## src/rtl/apb_cmd_master_if.sv

```systemverilog
// Command/response stream plus APB3 bus bundled for apb_cmd_master.
interface apb_cmd_master_if #(
  parameter int ADDR_WIDTH = 4,
  parameter int DATA_WIDTH = 8
);
  logic                  cmd_valid;
  logic                  cmd_ready;
  logic                  cmd_write;
  logic [ADDR_WIDTH-1:0] cmd_addr;
  logic [DATA_WIDTH-1:0] cmd_wdata;
  logic                  rsp_valid;
  logic                  rsp_ready;
  logic [DATA_WIDTH-1:0] rsp_rdata;
  logic                  rsp_err;
  logic                  rsp_timeout;
  logic                  psel;
  logic                  penable;
  logic                  pwrite;
  logic [ADDR_WIDTH-1:0] paddr;
  logic [DATA_WIDTH-1:0] pwdata;
  logic [DATA_WIDTH-1:0] prdata;
  logic                  pready;
  logic                  pslverr;

  modport master (
    input  cmd_valid, cmd_write, cmd_addr, cmd_wdata, rsp_ready,
           prdata, pready, pslverr,
    output cmd_ready, rsp_valid, rsp_rdata, rsp_err, rsp_timeout,
           psel, penable, pwrite, paddr, pwdata
  );

  modport slave (
    output cmd_valid, cmd_write, cmd_addr, cmd_wdata, rsp_ready,
           prdata, pready, pslverr,
    input  cmd_ready, rsp_valid, rsp_rdata, rsp_err, rsp_timeout,
           psel, penable, pwrite, paddr, pwdata
  );
endinterface

```

## src/rtl/apb_cmd_master.sv

```systemverilog
// Single-command APB3 master: one SETUP/ACCESS transfer per command, with a
// held response carrying read data, slave error and an optional timeout.
module apb_cmd_master #(
  parameter int ADDR_WIDTH = 4,
  parameter int DATA_WIDTH = 8,
  parameter int TIMEOUT    = 16
) (
  input  logic             clk,
  input  logic             rst_n,
  apb_cmd_master_if.master bus
);

  localparam int CW = (TIMEOUT < 1) ? 1 : $clog2(TIMEOUT + 1);
  localparam logic [CW-1:0] CNT_LAST = CW'((TIMEOUT == 0) ? 0 : TIMEOUT - 1);
  localparam logic [CW-1:0] CNT_MAX  = (TIMEOUT == 0) ? {CW{1'b1}} : CW'(TIMEOUT);

  typedef enum logic [1:0] {IDLE, SETUP, ACCESS, RESP} state_e;

  state_e                  state_q, state_d;
  logic [CW-1:0]           wcnt_q, wcnt_d;
  logic                    psel_q, psel_d;
  logic                    penable_q, penable_d;
  logic                    pwrite_q, pwrite_d;
  logic [ADDR_WIDTH-1:0]   paddr_q, paddr_d;
  logic [DATA_WIDTH-1:0]   pwdata_q, pwdata_d;
  logic                    rsp_valid_q, rsp_valid_d;
  logic [DATA_WIDTH-1:0]   rsp_rdata_q, rsp_rdata_d;
  logic                    rsp_err_q, rsp_err_d;
  logic                    rsp_timeout_q, rsp_timeout_d;
  logic                    timed_out;

  // Fires only at the end of the TIMEOUT-th ACCESS cycle; pready has priority.
  assign timed_out = (TIMEOUT != 0) && !bus.pready && (wcnt_q == CNT_LAST);

  always_ff @(posedge clk or negedge rst_n) begin
    if (!rst_n) begin
      state_q       <= IDLE;
      wcnt_q        <= '0;
      psel_q        <= 1'b0;
      penable_q     <= 1'b0;
      pwrite_q      <= 1'b0;
      paddr_q       <= '0;
      pwdata_q      <= '0;
      rsp_valid_q   <= 1'b0;
      rsp_rdata_q   <= '0;
      rsp_err_q     <= 1'b0;
      rsp_timeout_q <= 1'b0;
    end else begin
      state_q       <= state_d;
      wcnt_q        <= wcnt_d;
      psel_q        <= psel_d;
      penable_q     <= penable_d;
      pwrite_q      <= pwrite_d;
      paddr_q       <= paddr_d;
      pwdata_q      <= pwdata_d;
      rsp_valid_q   <= rsp_valid_d;
      rsp_rdata_q   <= rsp_rdata_d;
      rsp_err_q     <= rsp_err_d;
      rsp_timeout_q <= rsp_timeout_d;
    end
  end

  always_comb begin
    state_d = state_q;
    case (state_q)
      IDLE:    if (bus.cmd_valid)            state_d = SETUP;
      SETUP:                                 state_d = ACCESS;
      ACCESS:  if (bus.pready || timed_out)  state_d = RESP;
      RESP:    if (bus.rsp_ready)            state_d = IDLE;
      default:                               state_d = IDLE;
    endcase
  end

  // Registered outputs are computed from the next state so they line up
  // with the state register on every edge.
  always_comb begin
    wcnt_d        = wcnt_q;
    pwrite_d      = pwrite_q;
    paddr_d       = paddr_q;
    pwdata_d      = pwdata_q;
    rsp_rdata_d   = rsp_rdata_q;
    rsp_err_d     = rsp_err_q;
    rsp_timeout_d = rsp_timeout_q;
    psel_d        = (state_d == SETUP) || (state_d == ACCESS);
    penable_d     = (state_d == ACCESS);
    rsp_valid_d   = (state_d == RESP);
    case (state_q)
      IDLE: begin
        if (bus.cmd_valid) begin
          pwrite_d = bus.cmd_write;
          paddr_d  = bus.cmd_addr;
          pwdata_d = bus.cmd_wdata;
          wcnt_d   = '0;
        end
      end
      ACCESS: begin
        if (bus.pready) begin
          rsp_rdata_d   = pwrite_q ? '0 : bus.prdata;
          rsp_err_d     = bus.pslverr;
          rsp_timeout_d = 1'b0;
        end else if (timed_out) begin
          rsp_rdata_d   = '0;
          rsp_err_d     = 1'b1;
          rsp_timeout_d = 1'b1;
        end else if (wcnt_q != CNT_MAX) begin
          wcnt_d = wcnt_q + 1'b1;
        end
      end
      default: ;
    endcase
  end

  assign bus.cmd_ready   = (state_q == IDLE);
  assign bus.psel        = psel_q;
  assign bus.penable     = penable_q;
  assign bus.pwrite      = pwrite_q;
  assign bus.paddr       = paddr_q;
  assign bus.pwdata      = pwdata_q;
  assign bus.rsp_valid   = rsp_valid_q;
  assign bus.rsp_rdata   = rsp_rdata_q;
  assign bus.rsp_err     = rsp_err_q;
  assign bus.rsp_timeout = rsp_timeout_q;

endmodule

```

## src/flat_wrapper.sv

```systemverilog
// flat-port wrapper written by rule: the top's interface ports become plain ports
module apb_cmd_master_flat 
#(
  parameter int ADDR_WIDTH = 4,
  parameter int DATA_WIDTH = 8,
  parameter int TIMEOUT    = 16
)
  (clk, rst_n, bus_cmd_valid, bus_cmd_write, bus_cmd_addr, bus_cmd_wdata, bus_rsp_ready, bus_prdata, bus_pready, bus_pslverr, bus_cmd_ready, bus_rsp_valid, bus_rsp_rdata, bus_rsp_err, bus_rsp_timeout, bus_psel, bus_penable, bus_pwrite, bus_paddr, bus_pwdata);
  apb_cmd_master_if #(.ADDR_WIDTH(ADDR_WIDTH), .DATA_WIDTH(DATA_WIDTH)) bus_i ();
  input  logic clk;
  input  logic rst_n;
  input wire logic [$bits(bus_i.cmd_valid)-1:0] bus_cmd_valid;
  input wire logic [$bits(bus_i.cmd_write)-1:0] bus_cmd_write;
  input wire logic [$bits(bus_i.cmd_addr)-1:0] bus_cmd_addr;
  input wire logic [$bits(bus_i.cmd_wdata)-1:0] bus_cmd_wdata;
  input wire logic [$bits(bus_i.rsp_ready)-1:0] bus_rsp_ready;
  input wire logic [$bits(bus_i.prdata)-1:0] bus_prdata;
  input wire logic [$bits(bus_i.pready)-1:0] bus_pready;
  input wire logic [$bits(bus_i.pslverr)-1:0] bus_pslverr;
  output wire logic [$bits(bus_i.cmd_ready)-1:0] bus_cmd_ready;
  output wire logic [$bits(bus_i.rsp_valid)-1:0] bus_rsp_valid;
  output wire logic [$bits(bus_i.rsp_rdata)-1:0] bus_rsp_rdata;
  output wire logic [$bits(bus_i.rsp_err)-1:0] bus_rsp_err;
  output wire logic [$bits(bus_i.rsp_timeout)-1:0] bus_rsp_timeout;
  output wire logic [$bits(bus_i.psel)-1:0] bus_psel;
  output wire logic [$bits(bus_i.penable)-1:0] bus_penable;
  output wire logic [$bits(bus_i.pwrite)-1:0] bus_pwrite;
  output wire logic [$bits(bus_i.paddr)-1:0] bus_paddr;
  output wire logic [$bits(bus_i.pwdata)-1:0] bus_pwdata;
  assign bus_i.cmd_valid = bus_cmd_valid;
  assign bus_i.cmd_write = bus_cmd_write;
  assign bus_i.cmd_addr = bus_cmd_addr;
  assign bus_i.cmd_wdata = bus_cmd_wdata;
  assign bus_i.rsp_ready = bus_rsp_ready;
  assign bus_i.prdata = bus_prdata;
  assign bus_i.pready = bus_pready;
  assign bus_i.pslverr = bus_pslverr;
  assign bus_cmd_ready = bus_i.cmd_ready;
  assign bus_rsp_valid = bus_i.rsp_valid;
  assign bus_rsp_rdata = bus_i.rsp_rdata;
  assign bus_rsp_err = bus_i.rsp_err;
  assign bus_rsp_timeout = bus_i.rsp_timeout;
  assign bus_psel = bus_i.psel;
  assign bus_penable = bus_i.penable;
  assign bus_pwrite = bus_i.pwrite;
  assign bus_paddr = bus_i.paddr;
  assign bus_pwdata = bus_i.pwdata;
  apb_cmd_master #(.ADDR_WIDTH(ADDR_WIDTH), .DATA_WIDTH(DATA_WIDTH), .TIMEOUT(TIMEOUT)) u_core (.clk(clk), .rst_n(rst_n), .bus(bus_i));
endmodule
```

## config.mk

```make
export PLATFORM = asap7
export DESIGN_NAME = apb_cmd_master_flat
export DESIGN_NICKNAME = d
export VERILOG_FILES = /design/src/rtl/apb_cmd_master_if.sv /design/src/rtl/apb_cmd_master.sv /design/src/flat_wrapper.sv
export SDC_FILE = /design/constraint.sdc
export NUM_CORES = 1
export LEC_CHECK = 0
export BUFFER_PORTS_ARGS = -buffer_cell BUFx2_ASAP7_75t_R
export CORE_ASPECT_RATIO = 1.75
export CORE_UTILIZATION = 48
export CORNER = WC
export CTS_CLUSTER_DIAMETER = 40
export DETAILED_ROUTE_END_ITERATION = 8
export PLACE_DENSITY_LB_ADDON = 0.1
export SYNTH_ARGS = -nofsm -noshare
export SYNTH_HDL_FRONTEND = slang
export SYNTH_SLANG_ARGS = --single-unit
```

## constraint.sdc

```tcl
# times in ps, capacitances in fF
create_clock -name clk -period 785 [get_ports clk]
set_clock_uncertainty 5 [all_clocks]
set_input_delay 78.5 -clock clk [delete_from_list [all_inputs] [get_ports clk]]
set_output_delay 78.5 -clock clk [all_outputs]
set_load 1 [all_outputs]
```

==> Yosys cells after proc, flatten, opt, wreduce, memory -nomap -nowiden <==
Cells that the tools add are included.
{ "word_totals": {"out_inout_bits": 27, "word_cells": 49, "rom_bits": 0, "input_bits": 27, "latch_bits": 0, "memories": 0, "reg_bits": 33, "ram_bits": 0} }
{ "classes": {"n_mux": 15, "div_mod_pow": 0, "bitwise": 0, "n_reduce_logical": 10, "addsub": 1, "n_eq_ne": 12, "shift": 0, "n_lt_le_gt_ge": 0, "mul": 0} }
{ "op_table": {"columns": ["cell", "n"], "rows": [
  ["8-bit 2-to-1 mux", 3],
  ["5-bit 2-to-1 mux", 4],
  ["5-bit case mux with 2 select lines", 1],
  ["2-bit equality test (second input constant)", 4],
  ["2-bit case mux with 4 select lines", 1],
  ["2-bit 2-to-1 mux", 3],
  ["2-bit inequality test (second input constant)", 3],
  ["5-bit by 1-bit adder with 5-bit output (second input constant)", 1],
  ["5-bit by 4-bit equality test with 1-bit output (second input constant)", 1],
  ["5-bit inequality test (second input constant)", 1],
  ["5-bit AND reduction", 1],
  ["2-bit by 1-bit equality test with 1-bit output (second input constant)", 2],
  ["2-bit AND reduction", 2],
  ["2-bit nonzero test", 2],
  ["1-bit 2-to-1 mux", 3],
  ["2-bit zero test", 1],
  ["1-bit logical OR", 2],
  ["2-bit by 1-bit inequality test with 1-bit output (second input constant)", 1],
  ["1-bit logical AND", 1],
  ["1-bit zero test", 1]
]} }

==> Depth between registers and ports, before layout <==
{ "logic_depth": {"word_depth": 7, "ltp_mapped": 5, "mapped_depth_nobuf": 4} }

==> Least setup slack after synthesis <==
No wires, ideal clock.
{ "synth_timing": {"path_type": "register to register", "from": "register u_core.wcnt_q[0]", "to": "register u_core.rsp_timeout_q, in the netlist u_core.bus.rsp_timeout", "stages_incl_launch_ff": 6, "slack_ps": 424.1, "path_buffers": 1, "synth_period_minus_slack_ps": 360.9, "arrival_time_ps": 317.4, "path_cell_list": "DFFASRHQNx1 -> OR4x1 -> OA21x2 -> OR2x2 -> BUFx6f -> AOI22x1"} }
{ "synth_via": {"elab_chain_len": 4} }
{ "synth_rtl": {"columns": ["element", "line_no", "rtl"], "rows": [
  ["from (decl)", "apb_cmd_master.sv:20", "logic [CW-1:0] wcnt_q, wcnt_d;"],
  ["from (signal assigned)", "apb_cmd_master.sv:50", "wcnt_q <= wcnt_d;"],
  ["5-bit by 4-bit equality test with 1-bit output", "apb_cmd_master.sv:33", "assign timed_out = (TIMEOUT != 0) && !bus.pready && (wcnt_q == CNT_LAST);"],
  ["1-bit logical AND", "apb_cmd_master.sv:33", null],
  ["2-bit nonzero test (no line)", null, null],
  ["2-bit AND reduction (no line)", null, null],
  ["to (signal assigned)", "apb_cmd_master.sv:59", "rsp_timeout_q <= rsp_timeout_d;"],
  ["to (decl)", "apb_cmd_master.sv:29", "logic rsp_timeout_q, rsp_timeout_d;"]
]} }
No other way between the ends.
A chain may end at the register's enable or synchronous reset.

==> Worst setup path in the final report <==
{ "layout_timing": {"from": "register u_core.state_q[0]", "to": "output port bus_cmd_ready"} }
{ "layout_via": {"elab_chain_len": 1} }
{ "layout_rtl": {"columns": ["element", "line_no", "rtl"], "rows": [
  ["from (decl)", "apb_cmd_master.sv:19", "state_e state_q, state_d;"],
  ["from (signal assigned)", "apb_cmd_master.sv:49", "state_q <= state_d;"],
  ["2-bit zero test", "apb_cmd_master.sv:113", "assign bus.cmd_ready = (state_q == IDLE);"],
  ["to (decl)", "flat_wrapper.sv:20", "output wire logic [$bits(bus_i.cmd_ready)-1:0] bus_cmd_ready;"]
]} }
No other way between the ends.

==> results by group <==
Route
  • DR vias: 1,608
  • Drt pass-1 iters: 3
  • DR vias/cell: 5.24
  • Routed WL: 433 µm
  • Initial DRC Count: 37
  • Routed wire per std cell: 1.41 µm
  • # DRC: 0
  • ANT nets after route: 0

Global routing
  • M4 Use GR: 3.84%
  • M3 usage: 15.0%
  • Total GRT Usage: 7.17%
  • Vias in the first global route: 1,681
  • Global-route wire length before repair: 722 µm
  • Congestion Overflow GR: 0
  • GR Util M2: 12.6%
  • Largest net degree at the start of global routing: 34
  • GRT busiest layer: M3

Die
  • IO Count: 54
  • Die X: 7.19 µm
  • Die Area: 79.6 µm²
  • Die H: 11.1 µm
  • Core area: 45.7 µm²
  • Row cnt: 33
  • Initial core utilization: 49.4%

Place
  • Dpl hpwl: 343 µm
  • Pre-CTS setup slack: 417 ps
  • Placed cell area: 29.1 µm²
  • Port Buffers: 53
  • Final GP Congestion: 0.511

Clocking
  • Worst-Skew Late Latency: 76 ps
  • H-tree Lvls: 2
  • Root buffer cell: BUFx2
  • Post-CTS setup buffer count: 0
  • Clock transition at path regs: 44 ps
  • Number of buffers created by CTS: 5
  • CTS Buffer Depth: 2
  • Hold buffers post-CTS: 0
  • Gates resized, CTS repair: 0
  • # clock sinks: 33
  • CTS tree: done

Synthesis
  • Synth area leader: DFFASRHQNx1
  • Syn. warnings: 1
  • Sequential element share of the synthesized area: 55.4%
  • Cell Area, Synth: 22.6 µm²
  • Synth Flop Type: DFFASRHQNx1
  • Distinct cell type count of the synthesized netlist: 27
  • Main combinational cell family by area after synthesis: simple AND/OR/NAND/NOR gates
  • Synth async-reset ratio: 100%
  • Top cell type's share of synthesized area: 55.4%
  • Compound-Gate Fraction of Synth Area: 15.8%
  • Cells after synthesis: 157
  • Synth area leaders: DFFASRHQNx1, INVx1, AO21x1
  • Yosys reg bits: 33
  • Post-synthesis xor/xnor area fraction: 0%
  • Avg Cell Area, Syn: 0.144 µm²
  • Simple-Gate Fraction of Synth Area: 18.9%
  • Adder-Cell Fraction of Synth Area: 0%

STA
  • Final Max Slew Viols: 0
  • Worst slew margin: 32.7%
  • Final worst path period share: 49.5%
  • RSZ-0062 raised after global routing: false
  • Setup ws final: 397 ps
  • Finish-stage setup viols: 0
  • Setup total negative slack: 0 ps
  • Worst slew pin tran: 215 ps
  • Fin. Hold Viols: 0
  • Fmax achieved: 2.58 GHz
  • Tmin final: 388 ps

Setup path
  • Worst r2r dst: u_core.wcnt_q[3]
  • Peak fanout along the critical path: 8
  • Worst EP arrival: 305 ps
  • R2r worst-path depth: 4
  • WS Path Type: flip-flop to primary output
  • Top delay family on crit path: flip-flops
  • Crit. End Element: primary output
  • Max incr delay on CP: 138 ps
  • Startpoint types: flip-flop
  • Req. time, crit path: 702 ps
  • Reg-to-reg startpoint: u_core.state_q[1]
  • Slowest stage cell, crit path: DFFASRHQNx1
  • Worst-path cell chain: AND2x2, BUFx2
  • FF-to-FF setup slack: 413 ps
  • WP buf/inv: 1

Pwr
  • Tot Pwr: 173 µW
  • Power Density: 5810 mW/mm²
  • Peak supply drop: 2260 µV
  • Leak: 0.262 µW

Final layout
  • Area growth, synth to finish: 31.5%
  • Final #Nets: 268
  • Fill count: 262
  • Commonest non-fill, non-tap cells in the layout: BUFx2, INVx1, DFFASRHQNx1, TIEHIx1, AO21x1
  • Share of post-route cells with drive strength above 1: 38.6%
  • Design area: 29.7 µm²
  • Commonest non-fill, non-tap cell in the layout: BUFx2
  • Ant. Diodes: 0

Min path
  • Hold path endpoint: u_core.bus.pwdata[3]
  • WHS Path Cells: 2
  • Hold Startpoint: bus_cmd_wdata[3]
  • Hold WC Path Type: input port to flip-flop

Status
  • Run status: finished clean

Run
  • Max-cap viol count: 0
==> worst register-to-register path, stage by stage (launching register included) <==
cell and delay, ps:
DFFASRHQNx1 126, INVx1 55, AND2x4 58, AND5x1 68
AO221x1 31
==> power by group <==
group	switching (µW)	internal [µW]	total, µW
clock network	11.9	9.38	21.3
registers	11.4	62.8	74.2
logic	36.3	40.7	77.2
total	59.6	113	173
==> state kept, by name, indices dropped and copies added, names as in the netlist <==
register                flops
u_core.bus.rsp_timeout      1
u_core.bus.psel             1
u_core.wcnt_q               5
u_core.bus.rsp_valid        1
u_core.bus.pwrite           1
u_core.bus.paddr            4
u_core.bus.rsp_rdata        8
u_core.bus.rsp_err          1
u_core.state_q              2
u_core.bus.penable          1
u_core.bus.pwdata           8
==> final cells by class <==
type	instances	area [µm²]	area share, %
clock buffers	7	0.612	2.06
inverters	35	1.53	5.15
tie cells	33	1.44	4.86
well taps	66	1.92	6.48
multi-input cells	80	7.81	26.3
flip-flops and latches	33	12.5	42.1
repair buffers	53	3.86	13.0
==> cells by family (layout without fill, tap and decap cells) <==
logic type / after synthesis / after routing
flip-flops: 33 / 33
buffers and inverters: 43 / 95
other: 1 / 33
AND/OR/NAND/NOR: 45 / 45
AO/OA/AOI/OAI: 35 / 35
==> layer usage <==
metal	routed length (µm)	vias up
M1	-	640
M2	139	848
M3	222	89
M4	43	31
M5	27	0
M6	0	0
M7	0	-
==> metrics by stage <==
| step | hold slack, ps | util, % | cells |
|---|---|---|---|
| floorplan | 45.3 | - | 189 |
| global placement | 82.3 | 63.6 | 300 |
| detailed placement | 83.9 | 63.6 | 300 |
| CTS | 23.2 | 65.0 | 307 |
| global route | 18.5 | 65.0 | 307 |
| finish | 25.4 | 65.0 | 307 |
==> worst max-delay path by stage <==
stage / from / endpoint / cells past startpoint
finish: u_core.state_q[0] / bus_cmd_ready / 2
global route: u_core.state_q[0] / bus_cmd_ready / 2
CTS: u_core.state_q[0] / bus_cmd_ready / 2
detailed placement: u_core.state_q[0] / u_core.bus.pwdata[2] / 3
global placement: u_core.state_q[0] / u_core.bus.pwdata[2] / 3
floorplan: u_core.wcnt_q[0] / u_core.bus.rsp_timeout / 5
==> cells in the mapped netlist (2+ instances only) <==
master and count:
OR2x2 4, AND2x2 14, OR3x1 3, AND3x1 5
AND4x1 9, NOR2x1 2, AO21x1 15, BUFx3 2
AO21x2 8, NAND2x1 2, AOI21x1 3, OA21x2 4
AO221x1 2, DFFASRHQNx1 33, INVx1 35, BUFx2 5
(Power assumes the default switching activity.)
